<file path="config.mk">
export PLATFORM = asap7
export DESIGN_NAME = lif_spike_layer_flat
export DESIGN_NICKNAME = d
export VERILOG_FILES = /design/src/rtl/snn_pkg.sv /design/src/rtl/lif_spike_layer_if.sv /design/src/rtl/lif_spike_layer_neuron.sv /design/src/rtl/lif_spike_layer.sv /design/src/flat_wrapper.sv
export SDC_FILE = /design/constraint.sdc
export NUM_CORES = 1
export LEC_CHECK = 0
export BUFFER_PORTS_ARGS = -buffer_cell BUFx3_ASAP7_75t_R
export CAP_MARGIN = 10
export CORE_MARGIN = 1
export CORE_UTILIZATION = 36
export CORNER = WC
export CTS_CLUSTER_SIZE = 24
export DETAILED_ROUTE_END_ITERATION = 10
export GPL_TIMING_DRIVEN = 0
export PLACE_DENSITY = 0.53
export SLEW_MARGIN = 40
export SYNTH_ARGS = -nofsm -noshare
export SYNTH_HDL_FRONTEND = slang
export SYNTH_SLANG_ARGS = --single-unit
export TNS_END_PERCENT = 5
</file>
<file path="constraint.sdc">
# times in ps, capacitances in fF
create_clock -name clk -period 1429 [get_ports clk]
set_input_delay 71.45 -clock clk [delete_from_list [all_inputs] [get_ports clk]]
set_output_delay 71.45 -clock clk [all_outputs]
set_load 1 [all_outputs]
</file>
<file path="src/rtl/snn_pkg.sv">
// Shared widths and defaults for the spiking layers (LIF spike source, MAC consumer).
// Also holds the accumulator width rule used by saturating membrane updates.
package snn_pkg;

    localparam int unsigned SNN_N          = 5;
    localparam int unsigned SNN_WIDTH      = 8;
    localparam int unsigned SNN_MEM_W      = 12;
    localparam int unsigned SNN_VTH        = 100;
    localparam int unsigned SNN_LEAK_SHIFT = 3;
    localparam int unsigned SNN_REFRAC     = 2;
    localparam int unsigned SNN_T_STEPS    = 4;
    localparam int unsigned SNN_REFR_W     = 4;

    typedef enum logic {
        OUT_EMPTY,
        OUT_FULL
    } out_state_e;

    // One guard bit above the wider operand is enough to detect overflow of a two-term add.
    function automatic int unsigned acc_width(input int unsigned mem_w, input int unsigned sum_w);
        return ((mem_w > sum_w) ? mem_w : sum_w) + 1;
    endfunction

endpackage

</file>
<file path="src/rtl/lif_spike_layer_if.sv">
// Input-sum and output-spike handshake bundle for lif_spike_layer.
interface lif_spike_layer_if #(
    parameter int unsigned N     = 5,
    parameter int unsigned WIDTH = 8
) ();

    logic               in_valid;
    logic               in_ready;
    logic [N*WIDTH-1:0] sums;
    logic               out_valid;
    logic               out_ready;
    logic [N-1:0]       spikes;
    logic               frame_done;

    modport master (
        output in_valid, sums, out_ready,
        input  in_ready, out_valid, spikes, frame_done
    );

    modport slave (
        input  in_valid, sums, out_ready,
        output in_ready, out_valid, spikes, frame_done
    );

endinterface

</file>
<file path="src/rtl/lif_spike_layer_neuron.sv">
// Single leaky integrate-and-fire neuron: membrane, refractory counter and fire decision.
// spike_o is combinational from the current state and sum; state only moves when en_i is set.
module lif_neuron
    import snn_pkg::*;
#(
    parameter int unsigned WIDTH      = SNN_WIDTH,
    parameter int unsigned MEM_W      = SNN_MEM_W,
    parameter int unsigned VTH        = SNN_VTH,
    parameter int unsigned LEAK_SHIFT = SNN_LEAK_SHIFT,
    parameter int unsigned REFRAC     = SNN_REFRAC
) (
    input  logic             clk,
    input  logic             rst,
    input  logic             clear_i,
    input  logic             en_i,
    input  logic [WIDTH-1:0] sum_i,
    output logic             spike_o
);

    localparam int unsigned ACC_W = acc_width(MEM_W, WIDTH);

    logic [MEM_W-1:0]      v_q, v_d;
    logic [SNN_REFR_W-1:0] refr_q, refr_d;
    logic [MEM_W-1:0]      leak;
    logic [MEM_W-1:0]      v_leak;
    logic [ACC_W-1:0]      acc;
    logic [MEM_W-1:0]      v_sat;

    always_comb begin
        leak    = (LEAK_SHIFT != 0) ? (v_q >> LEAK_SHIFT) : '0;
        v_leak  = v_q - leak;
        acc     = ACC_W'(v_leak) + ACC_W'(sum_i);
        v_sat   = (acc[ACC_W-1:MEM_W] != '0) ? '1 : acc[MEM_W-1:0];
        spike_o = 1'b0;
        v_d     = v_q;
        refr_d  = refr_q;
        if (refr_q != '0) begin
            v_d    = '0;
            refr_d = refr_q - SNN_REFR_W'(1);
        end else if (v_sat >= MEM_W'(VTH)) begin
            spike_o = 1'b1;
            v_d     = '0;
            refr_d  = SNN_REFR_W'(REFRAC);
        end else begin
            v_d = v_sat;
        end
    end

    always_ff @(posedge clk) begin
        if (rst || clear_i) begin
            v_q    <= '0;
            refr_q <= '0;
        end else if (en_i) begin
            v_q    <= v_d;
            refr_q <= refr_d;
        end
    end

endmodule

</file>
<file path="src/rtl/lif_spike_layer.sv">
// Bank of N LIF neurons with a one-entry registered spike output and a per-frame step counter.
module lif_spike_layer
    import snn_pkg::*;
#(
    parameter int unsigned N          = SNN_N,
    parameter int unsigned WIDTH      = SNN_WIDTH,
    parameter int unsigned MEM_W      = SNN_MEM_W,
    parameter int unsigned VTH        = SNN_VTH,
    parameter int unsigned LEAK_SHIFT = SNN_LEAK_SHIFT,
    parameter int unsigned REFRAC     = SNN_REFRAC,
    parameter int unsigned T_STEPS    = SNN_T_STEPS
) (
    input logic              clk,
    input logic              rst,
    input logic              clear,
    lif_spike_layer_if.slave bus
);

    localparam int unsigned STEP_W = (T_STEPS > 1) ? $clog2(T_STEPS) : 1;

    out_state_e        state_q, state_d;
    logic [N-1:0]      spikes_q, spikes_d;
    logic [N-1:0]      spike_w;
    logic              done_q, done_d;
    logic [STEP_W-1:0] step_q, step_d;
    logic              accept;
    logic              last_step;
    logic              neuron_clr;

    assign bus.in_ready = (state_q == OUT_EMPTY) || bus.out_ready;
    assign accept       = bus.in_valid && bus.in_ready && !clear;
    assign last_step    = (step_q == STEP_W'(T_STEPS - 1));
    // Frame-boundary clear rides the same edge as the last accept; the spike is taken first.
    assign neuron_clr   = clear || (accept && last_step);

    for (genvar g = 0; g < N; g++) begin : g_neuron
        lif_neuron #(
            .WIDTH      (WIDTH),
            .MEM_W      (MEM_W),
            .VTH        (VTH),
            .LEAK_SHIFT (LEAK_SHIFT),
            .REFRAC     (REFRAC)
        ) u_neuron (
            .clk     (clk),
            .rst     (rst),
            .clear_i (neuron_clr),
            .en_i    (accept),
            .sum_i   (bus.sums[g*WIDTH +: WIDTH]),
            .spike_o (spike_w[g])
        );
    end

    always_comb begin
        state_d  = state_q;
        spikes_d = spikes_q;
        done_d   = done_q;
        step_d   = step_q;
        if (clear) begin
            state_d  = OUT_EMPTY;
            spikes_d = '0;
            done_d   = 1'b0;
            step_d   = '0;
        end else if (accept) begin
            state_d  = OUT_FULL;
            spikes_d = spike_w;
            done_d   = last_step;
            step_d   = last_step ? '0 : step_q + STEP_W'(1);
        end else if ((state_q == OUT_FULL) && bus.out_ready) begin
            state_d = OUT_EMPTY;
            done_d  = 1'b0;
        end
    end

    always_ff @(posedge clk) begin
        if (rst) begin
            state_q  <= OUT_EMPTY;
            spikes_q <= '0;
            done_q   <= 1'b0;
            step_q   <= '0;
        end else begin
            state_q  <= state_d;
            spikes_q <= spikes_d;
            done_q   <= done_d;
            step_q   <= step_d;
        end
    end

    assign bus.out_valid  = (state_q == OUT_FULL);
    assign bus.spikes     = spikes_q;
    assign bus.frame_done = done_q;

endmodule

</file>
<file path="src/flat_wrapper.sv">
// flat-port wrapper written by rule: the top's interface ports become plain ports
module lif_spike_layer_flat import snn_pkg::*;
#(
    parameter int unsigned N          = SNN_N,
    parameter int unsigned WIDTH      = SNN_WIDTH,
    parameter int unsigned MEM_W      = SNN_MEM_W,
    parameter int unsigned VTH        = SNN_VTH,
    parameter int unsigned LEAK_SHIFT = SNN_LEAK_SHIFT,
    parameter int unsigned REFRAC     = SNN_REFRAC,
    parameter int unsigned T_STEPS    = SNN_T_STEPS
)
  (clk, rst, clear, bus_in_valid, bus_sums, bus_out_ready, bus_in_ready, bus_out_valid, bus_spikes, bus_frame_done);
  lif_spike_layer_if #(.N(N), .WIDTH(WIDTH)) bus_i ();
  input logic clk;
  input logic rst;
  input logic clear;
  input wire logic [$bits(bus_i.in_valid)-1:0] bus_in_valid;
  input wire logic [$bits(bus_i.sums)-1:0] bus_sums;
  input wire logic [$bits(bus_i.out_ready)-1:0] bus_out_ready;
  output wire logic [$bits(bus_i.in_ready)-1:0] bus_in_ready;
  output wire logic [$bits(bus_i.out_valid)-1:0] bus_out_valid;
  output wire logic [$bits(bus_i.spikes)-1:0] bus_spikes;
  output wire logic [$bits(bus_i.frame_done)-1:0] bus_frame_done;
  assign bus_i.in_valid = bus_in_valid;
  assign bus_i.sums = bus_sums;
  assign bus_i.out_ready = bus_out_ready;
  assign bus_in_ready = bus_i.in_ready;
  assign bus_out_valid = bus_i.out_valid;
  assign bus_spikes = bus_i.spikes;
  assign bus_frame_done = bus_i.frame_done;
  lif_spike_layer #(.N(N), .WIDTH(WIDTH), .MEM_W(MEM_W), .VTH(VTH), .LEAK_SHIFT(LEAK_SHIFT), .REFRAC(REFRAC), .T_STEPS(T_STEPS)) u_core (.clk(clk), .rst(rst), .clear(clear), .bus(bus_i));
endmodule
</file>
<file path="asap7_excerpts/config.mk">
# Excerpt of asap7/config.mk
# The design's config.mk overrides what is set with ?=.
export DONT_USE_CELLS          = *x1p*_ASAP7* *xp*_ASAP7*
export DONT_USE_CELLS          += SDF* ICG*
export IO_PLACER_H             ?= M4
export IO_PLACER_V             ?= M5
export PLACE_DENSITY ?= 0.60
export MIN_ROUTING_LAYER       ?= M2
export MIN_CLK_ROUTING_LAYER   ?= M4
export MAX_ROUTING_LAYER       ?= M7
</file>
<file path="asap7_excerpts/tech.lef">
# Excerpt of asap7/lef/asap7_tech_1x_201209.lef
LAYER M2
  TYPE ROUTING ;
  DIRECTION HORIZONTAL ;
  WIDTH 0.018 ;
  PITCH 0.045 0.036 ;
END M2
LAYER M3
  TYPE ROUTING ;
  DIRECTION VERTICAL ;
  PITCH 0.036 ;
  WIDTH 0.018 ;
END M3
LAYER M4
  TYPE ROUTING ;
  DIRECTION HORIZONTAL ;
  PITCH 0.048 ;
  WIDTH 0.024 ;
END M4
LAYER M5
  TYPE ROUTING ;
  DIRECTION VERTICAL ;
  PITCH 0.048 ;
  WIDTH 0.024 ;
END M5
LAYER M6
  TYPE ROUTING ;
  DIRECTION HORIZONTAL ;
  PITCH 0.064 ;
  WIDTH 0.032 ;
END M6
LAYER M7
  TYPE ROUTING ;
  DIRECTION VERTICAL ;
  PITCH 0.064 ;
  WIDTH 0.032 ;
  TYPE ROUTING ;
  DIRECTION VERTICAL ;
END M7
# Excerpt of asap7/lef/asap7sc7p5t_28_R_1x_220121a.lef
SITE asap7sc7p5t
  CLASS CORE ;
  SIZE 0.054 BY 0.270 ;
END asap7sc7p5t
</file>
<file path="asap7_excerpts/setRC.tcl">
# Excerpt of asap7/setRC.tcl
# kohm/um and fF/um, for estimates until the routed wires are extracted.
set_layer_rc -layer M2 -resistance 4.62311E-02 -capacitance 1.84542E-01
set_layer_rc -layer M3 -resistance 3.63251E-02 -capacitance 1.53955E-01
set_layer_rc -layer M4 -resistance 2.03083E-02 -capacitance 1.89434E-01
set_layer_rc -layer M5 -resistance 1.93005E-02 -capacitance 1.71593E-01
set_layer_rc -layer M6 -resistance 1.18619E-02 -capacitance 1.76146E-01
set_layer_rc -layer M7 -resistance 1.25311E-02 -capacitance 1.47030E-01
set_wire_rc -signal -resistance 3.23151E-02 -capacitance 1.73323E-01
set_wire_rc -clock -resistance 5.13971E-02 -capacitance 1.44549E-01
</file>
<file path="asap7_excerpts/cells.lib">
/* Excerpt of the cell library that the flow read, with its values unchanged. Cells: for some kinds
   of gate, the type with the most total area after synthesis (run 1). Some cells of the worst setup
   path after layout (run 1) are included. Delay tables are given for some arcs of that path, cut to
   the rows and columns near its slews and loads. Of an arc's conditions, only those that set its
   delay on the path are kept. All files have the units and conditions of the first. Other cells,
   attributes and tables are omitted. */
/* asap7/lib/NLDM/asap7sc7p5t_AO_RVT_SS_nldm_211120.lib.gz */
library (asap7sc7p5t_AO_RVT_SS_nldm_211120) {
  delay_model : table_lookup;
  capacitive_load_unit (1,ff);
  leakage_power_unit : "1pW";
  time_unit : "1ps";
  voltage_unit : "1V";
  nom_temperature : 100;
  nom_voltage : 0.63;
  operating_conditions (PVT_0P63V_100C) {
    process : 1;
    temperature : 100;
    voltage : 0.63;
  }
  lu_table_template (delay_template_7x7_x1) {
    variable_1 : input_net_transition;
    variable_2 : total_output_net_capacitance;
  }
  cell (AO31x2_ASAP7_75t_R) {
    area : 0.23328;
    pin (Y) {
      direction : output;
      function : "(A1 * A2 * A3) + (B)";
      timing () {
        related_pin : "B";
        timing_sense : positive_unate;
        timing_type : combinational;
        when : "(A1 * A2 * !A3)";
        cell_fall (delay_template_7x7_x1) {
          index_1 ("20, 40");
          index_2 ("1.44, 2.88, 5.76");
          values ( \
            "33.5773, 38.2375, 46.1895", \
            "39.8418, 44.4237, 52.3785" \
          );
        }
      }
    }
    pin (A1) {
      direction : input;
      capacitance : 1.02485;
    }
    pin (A2) {
      direction : input;
      capacitance : 0.952211;
    }
    pin (A3) {
      direction : input;
      capacitance : 0.942882;
    }
    pin (B) {
      direction : input;
      capacitance : 0.85922;
    }
  }
}
/* asap7/lib/NLDM/asap7sc7p5t_INVBUF_RVT_SS_nldm_220122.lib.gz */
library (asap7sc7p5t_INVBUF_RVT_SS_nldm_211120) {
  lu_table_template (delay_template_7x7_x1) {
    variable_1 : input_net_transition;
    variable_2 : total_output_net_capacitance;
  }
  cell (INVx1_ASAP7_75t_R) {
    area : 0.04374;
    leakage_power () {
      value : 707.158;
    }
    pin (Y) {
      direction : output;
      function : "!A";
      timing () {
        related_pin : "A";
        timing_sense : negative_unate;
        timing_type : combinational;
        cell_fall (delay_template_7x7_x1) {
          index_1 ("20, 40, 80");
          index_2 ("1.44, 2.88");
          values ( \
            "17.2632, 24.2587", \
            "23.5335, 31.9242", \
            "32.2549, 44.0278" \
          );
        }
      }
    }
    pin (A) {
      direction : input;
      capacitance : 0.578766;
    }
  }
}
/* asap7/lib/NLDM/asap7sc7p5t_SEQ_RVT_SS_nldm_220123.lib */
library (asap7sc7p5t_SEQ_RVT_SS_nldm_220123) {
  cell (DFFHQNx1_ASAP7_75t_R) {
    area : 0.2916;
    leakage_power () {
      value : 3148.24;
    }
    pin (QN) {
      direction : output;
      function : "IQN";
    }
    pin (CLK) {
      direction : input;
      capacitance : 0.446638;
    }
    pin (D) {
      direction : input;
      capacitance : 0.524726;
    }
    ff (IQN,IQNN) {
      clocked_on : "CLK";
      next_state : "!D";
    }
  }
}
/* asap7/lib/NLDM/asap7sc7p5t_SIMPLE_RVT_SS_nldm_211120.lib.gz */
library (asap7sc7p5t_SIMPLE_RVT_SS_nldm_211120) {
  lu_table_template (delay_template_7x7_x1) {
    variable_1 : input_net_transition;
    variable_2 : total_output_net_capacitance;
  }
  cell (AND2x2_ASAP7_75t_R) {
    area : 0.08748;
    leakage_power () {
      value : 2258.46;
    }
    pin (Y) {
      direction : output;
      function : "(A * B)";
    }
    pin (A) {
      direction : input;
      capacitance : 0.447496;
    }
    pin (B) {
      direction : input;
      capacitance : 0.490388;
    }
  }
  cell (MAJx2_ASAP7_75t_R) {
    area : 0.13122;
    pin (Y) {
      direction : output;
      function : "(A * B) + (A * C) + (B * C)";
      timing () {
        related_pin : "B";
        timing_sense : positive_unate;
        timing_type : combinational;
        when : "(A * !C)";
        cell_fall (delay_template_7x7_x1) {
          index_1 ("20, 40");
          index_2 ("1.44, 2.88, 5.76");
          values ( \
            "47.5183, 52.9743, 61.8522", \
            "53.4708, 59.0112, 67.9076" \
          );
        }
      }
    }
    pin (A) {
      direction : input;
      capacitance : 0.55588;
    }
    pin (B) {
      direction : input;
      capacitance : 1.04623;
    }
    pin (C) {
      direction : input;
      capacitance : 0.882621;
    }
  }
  cell (NAND2x1_ASAP7_75t_R) {
    area : 0.08748;
    leakage_power () {
      value : 1019.9;
    }
    pin (Y) {
      direction : output;
      function : "(!A) + (!B)";
    }
    pin (A) {
      direction : input;
      capacitance : 0.924899;
    }
    pin (B) {
      direction : input;
      capacitance : 0.924444;
    }
  }
  cell (NOR2x1_ASAP7_75t_R) {
    area : 0.08748;
    pin (Y) {
      direction : output;
      function : "(!A * !B)";
      timing () {
        related_pin : "B";
        timing_sense : negative_unate;
        timing_type : combinational;
        cell_rise (delay_template_7x7_x1) {
          index_1 ("20, 40, 80");
          index_2 ("0.72, 1.44");
          values ( \
            "16.5138, 21.2471", \
            "20.4932, 26.8619", \
            "25.4163, 33.7926" \
          );
        }
      }
    }
    pin (A) {
      direction : input;
      capacitance : 0.940205;
    }
    pin (B) {
      direction : input;
      capacitance : 0.955654;
    }
  }
  cell (XNOR2x2_ASAP7_75t_R) {
    area : 0.16038;
    leakage_power () {
      value : 3279.96;
    }
    pin (Y) {
      direction : output;
      function : "(A * B) + (!A * !B)";
    }
    pin (A) {
      direction : input;
      capacitance : 0.902191;
    }
    pin (B) {
      direction : input;
      capacitance : 0.858791;
    }
  }
}
</file>
Use of the excerpt's cells after synthesis (run 1) --
Instances and area:
- DFFHQNx1 | count 64, total area 18.662 µm²
- XNOR2x2 | count 55, total area 8.821 µm²
- INVx1 | count 95, total area 4.155 µm²
- AND2x2 | count 46, total area 4.024 µm²
- NAND2x1 | count 45, total area 3.937 µm²
- MAJx2 | count 28, total area 3.674 µm²
- NOR2x1 | count 26, total area 2.274 µm²
- AO31x2 | count 3, total area 0.700 µm²
- types not in the excerpt (39) | count 361, total area 42.617 µm²
- all cells | count 723, total area 88.865 µm²

Cell delays on the worst setup path of the routed design (run 1) --
With extracted wires. A load is pins plus wire; the timer also models wire resistance, so a delay can differ from the table's value at that load.
Start of the path: path kind register to register, clock arrival at the launching flip-flop 90.7 ps
Arcs:
- DFFHQNx1 | arc CLK -> QN, edge in and out rise -> rise, wire delay to the input 0.0 ps, input transition 29.7 ps, load 0.52 fF, arc delay 75.6 ps, output arrival 166.2 ps
- BUFx2 | arc A -> Y, edge in and out rise -> rise, wire delay to the input 0.0 ps, input transition 24.4 ps, load 6.29 fF, arc delay 47.7 ps, output arrival 213.9 ps
- INVx1 | arc A -> Y, edge in and out rise -> fall, wire delay to the input 0.8 ps, input transition 51.9 ps, load 1.81 fF, arc delay 28.5 ps, output arrival 243.2 ps
- AND2x2 | arc B -> Y, edge in and out fall -> fall, wire delay to the input 0.1 ps, input transition 31.0 ps, load 1.44 fF, arc delay 37.6 ps, output arrival 280.9 ps
- FAx1 | arc CI -> CON, edge in and out fall -> rise, wire delay to the input 0.1 ps, input transition 16.5 ps, load 3.02 fF, arc delay 60.9 ps, output arrival 341.9 ps
- XNOR2x2 | arc B -> Y, edge in and out rise -> fall, wire delay to the input 0.3 ps, input transition 118.2 ps, load 0.87 fF, arc delay 72.5 ps, output arrival 414.6 ps
- XNOR2x2 | arc B -> Y, edge in and out fall -> rise, wire delay to the input 0.1 ps, input transition 17.0 ps, load 2.06 fF, arc delay 48.1 ps, output arrival 462.8 ps
- FAx1 | arc B -> CON, edge in and out rise -> fall, wire delay to the input 0.2 ps, input transition 24.9 ps, load 0.61 fF, arc delay 27.8 ps, output arrival 490.8 ps
- INVx1 | arc A -> Y, edge in and out fall -> rise, wire delay to the input 0.0 ps, input transition 44.5 ps, load 2.68 fF, arc delay 36.9 ps, output arrival 527.7 ps
- AO32x1 | arc A1 -> Y, edge in and out rise -> rise, wire delay to the input 0.1 ps, input transition 48.5 ps, load 0.92 fF, arc delay 46.5 ps, output arrival 574.3 ps
- OA31x2 | arc A1 -> Y, edge in and out rise -> rise, wire delay to the input 0.1 ps, input transition 24.0 ps, load 2.77 fF, arc delay 51.2 ps, output arrival 625.5 ps
- AO21x1 | arc A2 -> Y, edge in and out rise -> rise, wire delay to the input 0.4 ps, input transition 30.6 ps, load 1.23 fF, arc delay 35.9 ps, output arrival 661.8 ps
- OAI21x1 | arc B -> Y, edge in and out rise -> fall, wire delay to the input 0.1 ps, input transition 24.6 ps, load 1.23 fF, arc delay 19.9 ps, output arrival 681.8 ps
- MAJx2 | arc B -> Y, edge in and out fall -> fall, wire delay to the input 0.1 ps, input transition 21.6 ps, load 1.45 fF, arc delay 48.0 ps, output arrival 730.0 ps
- FAx1 | arc CI -> SN, edge in and out fall -> fall, wire delay to the input 0.1 ps, input transition 18.9 ps, load 1.21 fF, arc delay 75.0 ps, output arrival 805.0 ps
- OR4x1 | arc B -> Y, edge in and out fall -> fall, wire delay to the input 0.1 ps, input transition 63.8 ps, load 1.14 fF, arc delay 68.6 ps, output arrival 873.7 ps
- AO31x2 | arc B -> Y, edge in and out fall -> fall, wire delay to the input 0.1 ps, input transition 27.4 ps, load 4.68 fF, arc delay 45.2 ps, output arrival 919.1 ps
- NOR2x1 | arc B -> Y, edge in and out fall -> rise, wire delay to the input 0.4 ps, input transition 32.0 ps, load 1.14 fF, arc delay 22.2 ps, output arrival 941.8 ps
- AO32x1 | arc B2 -> Y, edge in and out rise -> rise, wire delay to the input 0.1 ps, input transition 27.9 ps, load 0.71 fF, arc delay 38.4 ps, output arrival 980.2 ps
- BUFx2 | arc A -> Y, edge in and out rise -> rise, wire delay to the input 0.1 ps, input transition 21.0 ps, load 0.62 fF, arc delay 27.2 ps, output arrival 1007.5 ps
End of the path: arrival 1007.5 ps, required time 1503.5 ps, path slack 495.9 ps

==> results of run 1 <==
[sequential cells by signal, indices dropped and copies added, names as in the netlist]
| name | count |
|---|---|
| u_core.bus.out_valid | 1 |
| u_core.g_neuron.u_neuron.v_q | 35 |
| u_core.g_neuron.u_neuron.refr_q | 20 |
| u_core.step_q | 2 |
| u_core.bus.frame_done | 1 |
| u_core.bus.spikes | 5 |
[synthesized netlist by cell type, types with 6 or more instances]
cell	n
OAI21x1	12
AO22x1	7
NOR2x1	26
XOR2x2	16
AO21x1	33
OR3x1	22
AOI211x1	11
AND3x1	36
OR4x1	6
XNOR2x2	55
OR2x2	15
BUFx2	31
AOI21x1	6
BUFx3	7
NAND3x1	9
AO221x1	9
OA211x2	19
INVx1	95
FAx1	19
NAND2x1	45
AND4x1	8
OA21x2	24
DFFHQNx1	64
OAI22x1	21
MAJx2	28
AND2x2	46
AO32x1	15
[power breakdown]
| part | total (mW) | switching (mW) | internal (mW) |
|---|---|---|---|
| combinational | 0.0400 | 0.0189 | 0.0200 |
| sequential | 0.0437 | 0.000708 | 0.0428 |
| clock | 0.0362 | 0.0147 | 0.0214 |
| total | 0.120 | 0.0343 | 0.0842 |
[final cells by class]
class | instances | area share (%)
Buffer | 43 | 3.89
Clock buffer | 15 | 2.10
Inverter | 101 | 4.67
Multi-Input combinational cell | 514 | 62.6
Sequential cell | 64 | 18.9
Tap cell | 114 | 3.37
Tie cell | 2 | 0.0887
Timing Repair Buffer | 49 | 4.35
[metrics by stage]
step	util, %	setup WS (ps)	total power, mW	hold WS (ps)	area (um^2)
global route	40.9	462	0.124	9.33	98.6
finish	40.9	496	0.120	16.5	98.6
floorplan	-	547	0.0786	79.1	88.9
global placement	40.0	499	0.0852	82.3	96.5
CTS	40.9	493	0.121	12.3	98.6
detailed placement	40.0	497	0.0853	84.7	96.5
[final timing paths]
check                                startpoint                                 end  slack, ps  depth (start not counted)
max          u_core.g_neuron[2].u_neuron.v_q[3]  u_core.g_neuron[2].u_neuron.v_q[6]        496                         19
min                                bus_in_valid                u_core.bus.out_valid         17                          2
max reg2reg  u_core.g_neuron[2].u_neuron.v_q[3]  u_core.g_neuron[2].u_neuron.v_q[6]        496                         19
min reg2reg  u_core.g_neuron[2].u_neuron.v_q[2]  u_core.g_neuron[2].u_neuron.v_q[2]         86                          1
[kinds of logic after synthesis]
kind of cell             Yosys count
AO/OA/AOI/OAI                    170
AND/OR/NAND/NOR                  225
adder cells (fa/ha/maj)           47
buffers and inverters            144
other                              1
flip-flops                        64
XOR/XNOR                          72
[metal layers]
metal  GRT usage (%)  vias to the layer above  wire, um
M1                 -                     2545         -
M2              15.7                     3439       730
M3              13.3                      244       851
M4              1.77                       44        99
M5              1.78                        0        45
M6                 0                        0         0
M7                 0                        -         0
==> run summary, run 1 <==
outcome -> finished clean
TritonCTS sink count -> 64
# H-tree levels -> 3
Worst slew margin -> 52.1%
multi-input combinational cell area -> 61.7 um^2
PortBufs -> 49
via count of the first global-routing pass -> 5973
CP max stage delay -> 76 ps
Unique masters post-synth -> 47
peak supply drop -> 0.581 mV
delay-heaviest family, CP -> compound AO/OA/AOI/OAI gates
CP most frequent cell -> FAx1
drt pass-1 iters -> 3
vias per cell -> 6.95
clock root cell -> BUFx4
die height -> 17.7 um
most frequent cells in the layout -> INVx1 (95), DFFHQNx1 (64), BUFx3 (56), XNOR2x2 (55), AND2x2 (46)
Post-CTS Setup Bufs -> 0
via count -> 6272
GP Congestion -> 0.553
cts bufs inserted -> 9
first-pass GRT wire length -> 2.79 mm
Most used DFF post-synth -> DFFHQNx1
Min Clock Period, post-route -> 933 ps
core area -> 241 um^2
endpoints failing setup -> 0
Synth top area share -> 21.0%
Fill cells -> 1228
largest net degree at the start of global routing -> 11
hold crit path type -> in -> reg
maxcap violations -> 0
setup TNS -> 0 ps
Die Area -> 314 um^2
DP HPWL -> 1.39 mm
Final ANT Viol Nets -> 0
TritonCTS clock tree -> done
CTS max path bufs -> 2
drt total wl -> 1.73 mm
Seq/Total Area, Yosys -> 21.0%
Reg clk slew, reported paths -> 31 ps
Resized Gates After CTS -> 0
Post-CTS Hold Buffers -> 0
total gr overflow -> 0
Synth area leaders -> DFFHQNx1 (21%), XNOR2x2 (9.9%), INVx1 (4.7%)
Reg area -> 18.7 um^2
Seq cells post-synth -> 64
type of the worst setup path -> reg -> reg
Core Rows -> 57
data arrival time of the critical path -> 1008 ps
crit-path cells -> BUFx2, INVx1, AND2x2, FAx1, XNOR2x2, XNOR2x2, FAx1, INVx1, AO32x1, OA31x2, AO21x1, OAI21x1, MAJx2, FAx1, OR4x1, AO31x2, NOR2x1, AO32x1, BUFx2
adder-cell share of the synthesized area -> 8.50%
# diodes -> 0
Final Max Slew Viols -> 0
period utilization -> 65.3%
unrepaired setup endpoints after global routing -> no
1st-iter DRT viols -> 216
startpoint types -> flop
Clock Skew -> 7.09 ps
Crit-path slowest cell -> DFFHQNx1
Nets -> 848
Slew @ Worst Pin -> 153 ps
largest family of logic cells by synthesized area -> compound AO/OA/AOI/OAI gates
Leakage -> 1340 nW
final cell count without fillers -> 902
Post-Synthesis Cell Area -> 88.9 um^2
Critical Path Fanout Max -> 8
Clock Latency Late Sink -> 94 ps
Max Clock Freq -> 1070 MHz
Compound-Gate Fraction of Synth Area -> 24.1%
xor/xnor cell area share of the yosys netlist -> 13.0%
Synth warnings -> 1
syn avg cell area -> 0.123 um^2
GR Util All Layers -> 6.68%
num ports -> 53
Yosys top cell by area -> DFFHQNx1
Buf/Inv on CP -> 4
Simple-Gate Fraction of Synth Area -> 23.8%
Die Wd -> 17.7 um
worst endpoint required time -> 1503 ps
DP Cell Count -> 887
Async S/R FF share, synth -> 0%
Hold Violations, Final -> 0
ratio of cells with drive above 1 in the final layout -> 42.3%
crit path capture type -> flop
power per cell area -> 1220 nW/um^2
Avg WL per Cell -> 1.91 um
DRC viols -> 0
initial core utilization -> 36.9%
commonest non-fill, non-tap cell in the layout -> INVx1
synthesized instance count -> 723
P&R area growth vs syn -> 10.9%
No activity file was read; power rests on OpenSTA's default activity.
==> inputs of run 2 (changes only) <==
PLACE_DENSITY = 0.55   (was 0.53)
clock period = 850 ps   (was 1429 ps; I/O delays follow)
==> run 2 against run 1 <==
  * The run now ends with setup timing unresolved
  * Via count increased by 2.6%
  * Final area increased by 3.0%
  * Clock skew decreased by 0.34 ps
  * Combinational power increased by 73%
  * Critical path depth decreased by 3
  * First-iteration DRC count decreased by 44%
  * Sequential power increased by 68%
  * Largest cell class unchanged
  * Largest power group is now the clock network
  * Highest routed layer unchanged
==> run summary, run 2 (same netlist as run 1, synthesis figures left out) <==
outcome -> finished, violations left
failing checks -> setup timing
Worst slew margin -> 53.3% (+1.2 points)
Hold Path Cell Cnt -> 3 (+1)
Nets -> 866 (+2.1%)
Reg clk slew, reported paths -> 35 ps (+4 ps)
# H-tree levels -> 3 (unchanged)
M4 wire len -> 111 um (+12%)
Min Clock Period, post-route -> 851 ps (-81.6 ps)
drt pass-1 iters -> 4 (+1)
Clock Skew -> 6.75 ps (-0.338 ps)
reg-to-reg endpoint -> u_core.g_neuron[1].u_neuron.v_q[6]
worst hold margin -> 9.88 ps (-6.62 ps)
worst endpoint required time -> 921 ps (-582 ps)
worst r2r src -> u_core.g_neuron[1].u_neuron.v_q[0]
PortBufs -> 49 (unchanged)
M3 WL post-DR -> 900 um (+5.8%)
num ports -> 53 (unchanged)
initial core utilization -> 36.9% (unchanged)
max reg flops -> 35 (unchanged)
# diodes -> 0 (unchanged)
Leakage -> 1420 nW (+5.7%)
Max Clock Freq -> 1170 MHz (+9.6%)
via count of the first global-routing pass -> 6312 (+5.7%)
Final Max Slew Viols -> 0 (unchanged)
HP Start -> bus_sums[2]
crit path capture type -> flop
CTS max path bufs -> 2 (unchanged)
maxcap violations -> 0 (unchanged)
endpoints failing setup -> 4 (+4)
Slew @ Worst Pin -> 149 ps (-3.98 ps)
DRC viols -> 0 (unchanged)
TritonCTS clock tree -> done
total gr overflow -> 0 (unchanged)
vias per cell -> 6.99 (+0.53%)
uppermost layer routed -> M5
Final ANT Viol Nets -> 0 (unchanged)
unrepaired setup endpoints after global routing -> yes
placed inst area -> 96.6 um^2 (about the same)
most frequent cells in the layout -> INVx1 (88), DFFHQNx1 (64), BUFx3 (56), XNOR2x2 (55)
most flop-heavy register -> u_core.g_neuron.u_neuron.v_q
clock root cell -> BUFx4
drt total wl -> 1.76 mm (+1.9%)
via count -> 6438 (+2.6%)
register-to-register setup slack -> -1 ps (-497 ps)
largest net degree at the start of global routing -> 12 (+1)
Avg WL per Cell -> 1.91 um (-0.19%)
TritonCTS sink count -> 64 (unchanged)
period utilization -> 100% (+35 points)
GR Util All Layers -> 6.87% (+0.19 points)
cts bufs inserted -> 9 (unchanged)
DP HPWL -> 1.40 mm (+0.53%)
power per cell area -> 2170 nW/um^2 (+79%)
die height -> 17.7 um (unchanged)
Clock Latency Late Sink -> 93 ps (about the same)
Fill cells -> 1193 (-2.9%)
Design Power -> 220 uW (+84%)
Die Area -> 314 um^2 (unchanged)
first-pass GRT wire length -> 2.91 mm (+4.5%)
1st-iter DRT viols -> 120 (-44%)
Reg2Reg Depth -> 16 (-3)
core area -> 241 um^2 (unchanged)
Hold Violations, Final -> 0 (unchanged)
Die Wd -> 17.7 um (unchanged)
wl on M2 -> 709 um (-2.9%)
hold crit path type -> in -> reg
P&R area growth vs syn -> 14.3%
final instance area -> 102 um^2 (+3.0%)
data arrival time of the critical path -> 923 ps (-85 ps)
fin worst setup slack -> -1.45 ps (-497 ps)
startpoint types -> flop
final core utilization -> 42.1% (+1.2 points)
peak supply drop -> 1.24 mV (+110%)
hold worst-path end -> u_core.g_neuron[0].u_neuron.v_q[2]
commonest non-fill, non-tap cell in the layout -> INVx1
GP Congestion -> 0.545 (-1.5%)
Core Rows -> 57 (unchanged)
ratio of cells with drive above 1 in the final layout -> 44.7% (+2.5 points)
type of the worst setup path -> reg -> reg
Critical Path Fanout Max -> 8 (unchanged)
run 2: cell types whose count changed in the layout (fill, tap and decap cells not counted), sizes merged:
cell / before / now
BUF: 107 / 126
run 2: repair_timing:
action                                  4_1_cts  5_1_grt
endpoints found under the setup margin       33       39
hold endpoints to repair                      1        0
setup buffers                                18        3
gates resized for setup                      17        9
pin swaps                                    28       32
cloned                                        0        0
hold buffers                                  2        0
run 2: worst max-delay path, stage by stage (launching register included):
cell and delay, ps:
DFFHQNx1 118, AND2x2 51, FAx1 73, INVx1 31, FAx1 42, INVx1 37, FAx1 62, BUFx3 46
XNOR2x2 52, XNOR2x2 44, OR2x2 37, OA211x2 48, OA21x2 30, OR4x1 60, BUFx6f 35, OA22x2 46
NOR2x2 14
run 2: layout make-up:
cell class,instances,area [um^2],share of cell area (%)
tap,114,3.32,3.27
tie,2,0.0875,0.0861
sequential,64,18.7,18.4
inverter,101,4.77,4.69
timing repair buffer,72,6.15,6.06
buffer,38,3.76,3.70
multi-input combinational,514,62.0,61.1
clock buffer,16,2.78,2.74
run 2: report_power, final:
part,leakage (nW),total (mW),internal (mW),switching [mW]
clock network,54.5,0.0778,0.0513,0.0265
logic,1200,0.0693,0.0355,0.0326
registers,162,0.0733,0.0719,0.00118
run 2: worst max-delay path by stage:
| stage | startpoint | slack (ps) | endpoint |
|---|---|---|---|
| after global routing | u_core.g_neuron[2].u_neuron.v_q[3] | -34 | u_core.g_neuron[2].u_neuron.refr_q[1] |
| after CTS | u_core.g_neuron[2].u_neuron.v_q[3] | -9 | u_core.g_neuron[2].u_neuron.v_q[5] |
| final | u_core.g_neuron[1].u_neuron.v_q[0] | -1 | u_core.g_neuron[1].u_neuron.v_q[6] |
| after floorplan | u_core.g_neuron[2].u_neuron.v_q[3] | -13 | u_core.g_neuron[2].u_neuron.v_q[4] |
| after global placement | u_core.g_neuron[2].u_neuron.v_q[4] | -55 | u_core.g_neuron[2].u_neuron.v_q[5] |
| after detailed placement | u_core.g_neuron[1].u_neuron.v_q[3] | -67 | u_core.g_neuron[1].u_neuron.v_q[0] |
run 2: stage by stage:
step	std cells	setup TNS (ps)	setup slack [ps]
after floorplan	724	-91.5	-12.6
after global placement	887	-1244	-55.1
after detailed placement	887	-1624	-66.9
after CTS	923	-45.6	-9.21
after global routing	921	-599	-34.0
final	921	-3.20	-1.45
run 2: layer usage:
layer	GRT usage, %	up-vias
M1	-	2582
M2	15.7	3560
M3	14.4	254
M4	1.73	42
M5	1.44	0
M6	0	0
M7	0	-
==> inputs of run 3 (changes only) <==
CORE_UTILIZATION = 55   (was 36)
PLACE_DENSITY = 0.78   (was 0.55)
==> run 3 against run 2 <==
  * The run still ends with setup timing unresolved
  * Die area down 31%
  * Flip-flop and latch count stayed put
  * Highest routed layer unchanged
  * Cell count fell by 2.2%
  * Power is 15% lower
  * Fmax down 0.69%
  * Clock power is 41% lower
  * Register-to-register slack lost 6 ps
==> run summary, run 3 (same netlist as run 1, synthesis figures left out) <==
TritonCTS sink count -> 64 (unchanged)
clock root cell -> BUFx4
cts bufs inserted -> 9 (unchanged)
max reg flops -> 35 (unchanged)
outcome -> finished, violations left
clock share of power -> 24.4% (-11 points)
M4 wire len -> 132 um (+19%)
Die Area -> 216 um^2 (-31%)
placed inst area -> 96.0 um^2 (-0.66%)
via count of the first global-routing pass -> 6357 (+0.71%)
most flop-heavy register -> u_core.g_neuron.u_neuron.v_q
via count -> 6560 (+1.9%)
M3 WL post-DR -> 882 um (-2.0%)
largest net degree at the start of global routing -> 11 (-1)
endpoints failing setup -> 5 (+1)
Critical Path Fanout Max -> 5 (-3)
drt total wl -> 1.66 mm (-5.6%)
Psw -> 56.4 uW (-6.4%)
Leakage -> 1380 nW (-2.6%)
Clock Latency Late Sink -> 90 ps (-3 ps)
Final Max Slew Viols -> 0 (unchanged)
core area -> 157 um^2 (-35%)
reg-to-reg endpoint -> u_core.g_neuron[2].u_neuron.v_q[3]
worst setup slack after placement -> -59.5 ps (+7.43 ps)
1st-iter DRT viols -> 134 (+12%)
commonest non-fill, non-tap cell in the layout -> INVx1
PortBufs -> 49 (unchanged)
wl on M2 -> 602 um (-15%)
Hold Violations, Final -> 0 (unchanged)
ratio of cells with drive above 1 in the final layout -> 44.9% (+0.14 points)
crit path capture type -> flop
type of the worst setup path -> reg -> reg
hold crit path type -> in -> reg
hold worst-path end -> u_core.g_neuron[0].u_neuron.v_q[2]
sw frac -> 30.0% (+2.7 points)
vias per cell -> 7.28 (+4.2%)
register-to-register setup slack -> -7 ps (-6 ps)
startpoint types -> flop
Fill cells -> 794 (-33%)
DP HPWL -> 1.31 mm (-6.3%)
# H-tree levels -> 3 (unchanged)
first-pass GRT wire length -> 2.75 mm (-5.4%)
internal power -> 130 uW (-18%)
Reg2Reg Depth -> 16 (unchanged)
GR Util All Layers -> 9.59% (+2.7 points)
# diodes -> 0 (unchanged)
Reg clk slew, reported paths -> 31 ps (-4 ps)
HP Start -> bus_sums[2]
maxcap violations -> 0 (unchanged)
num ports -> 53 (unchanged)
Min Clock Period, post-route -> 857 ps (+5.88 ps)
failing checks -> setup timing
Worst slew margin -> 51.9% (-1.4 points)
worst endpoint required time -> 910 ps (-11 ps)
power per cell area -> 1890 nW/um^2 (-13%)
worst r2r src -> u_core.g_neuron[2].u_neuron.v_q[4]
worst hold margin -> 7.14 ps (-2.74 ps)
drt pass-1 iters -> 4 (unchanged)
Die Wd -> 14.7 um (-17%)
GP Congestion -> 0.536 (-1.6%)
die height -> 14.7 um (-17%)
Max Clock Freq -> 1170 MHz (-0.69%)
total gr overflow -> 0 (unchanged)
initial core utilization -> 56.6% (+20 points)
Hold Path Cell Cnt -> 3 (unchanged)
TritonCTS clock tree -> done
final instance area -> 99.5 um^2 (-2.0%)
unrepaired setup endpoints after global routing -> yes
fin worst setup slack -> -7.33 ps (-5.88 ps)
Logic pwr share -> 36.5% (+5.1 points)
Design Power -> 188 uW (-15%)
Nets -> 870 (+0.46%)
P&R area growth vs syn -> 12.0%
data arrival time of the critical path -> 917 ps (-5 ps)
Avg WL per Cell -> 1.84 um (-3.5%)
DRC viols -> 0 (unchanged)
Core Rows -> 46 (-19%)
Clock Skew -> 6.04 ps (-0.709 ps)
most frequent cells in the layout -> INVx1 (87), DFFHQNx1 (64), BUFx3 (55), XNOR2x2 (55), BUFx2 (53)
peak supply drop -> 0.980 mV (-21%)
Slew @ Worst Pin -> 154 ps (+4.46 ps)
Final ANT Viol Nets -> 0 (unchanged)
period utilization -> 101% (+0.69 points)
share of power burned in registers -> 39.1% (+5.9 points)
CTS max path bufs -> 2 (unchanged)
-- run 3: repair_timing --
item	in CTS	in global routing
hold buffers	2	0
endpoints found under the setup margin	39	39
pin swaps	21	26
setup buffers	15	11
gates resized for setup	10	9
hold endpoints to repair	1	0
-- run 3: final cells by class --
type,instances,area [um^2],area share [%]
inverters,101,4.75,4.78
clock buffers,14,1.46,1.47
multi-input cells,514,61.9,62.2
repair buffers,77,6.36,6.39
flip-flops and latches,64,18.7,18.8
tie cells,2,0.0875,0.0879
well taps,92,2.68,2.70
plain buffers,37,3.62,3.63
-- run 3: metrics by stage --
stage / cells / setup TNS (ps) / utilization, %
6_report: 901 / -16.3 / 63.4
5_1_grt: 901 / -284 / 63.4
4_1_cts: 896 / -2.41 / 63.0
3_5_place_dp: 865 / -1317 / 61.1
3_3_place_gp: 865 / -1006 / 61.1
2_1_floorplan: 724 / -91.5 / -
-- run 3: worst max-delay path: stages, from the launching register on --
cell	delay (ps)
DFFHQNx1	101
INVx2	32
FAx1	73
INVx1	31
FAx1	53
FAx1	44
INVx1	32
AO32x1	42
OA31x2	49
AO21x1	35
OAI21x1	19
MAJx2	47
FAx1	83
OR4x1	74
AO31x2	46
OR2x2	45
OAI22x1	21
-- run 3: worst max path at each step --
stage,startpoint,end,slack (ps),depth (start not counted)
finish,u_core.g_neuron[2].u_neuron.v_q[4],u_core.g_neuron[2].u_neuron.v_q[3],-7,16
global route,u_core.g_neuron[2].u_neuron.v_q[4],u_core.g_neuron[2].u_neuron.v_q[3],-32,16
CTS,u_core.g_neuron[4].u_neuron.v_q[3],u_core.g_neuron[4].u_neuron.v_q[2],-0.7,17
detailed placement,u_core.g_neuron[2].u_neuron.v_q[4],u_core.g_neuron[2].u_neuron.v_q[1],-59,17
global placement,u_core.g_neuron[1].u_neuron.v_q[3],u_core.g_neuron[1].u_neuron.v_q[0],-48,17
floorplan,u_core.g_neuron[2].u_neuron.v_q[3],u_core.g_neuron[2].u_neuron.v_q[4],-13,19
-- run 3: routing by layer --
layer	part of all wire, %	track usage, %	vias to the layer above
M6	0	0	0
M1	-	-	2587
M3	53	20.9	348
M7	0	0	-
M5	2.6	2.04	0
M4	8.0	2.27	37
M2	36	20.9	3588
-- run 3: power groups by stage --
stage          Sequential (mW)  Combinational (mW)  Clock, mW
2_1_floorplan           0.0759              0.0555          0
3_3_place_gp            0.0761              0.0653          0
3_5_place_dp            0.0761              0.0663          0
4_1_cts                 0.0734              0.0681     0.0459
5_1_grt                 0.0734              0.0717     0.0482
6_report                0.0734              0.0686     0.0458
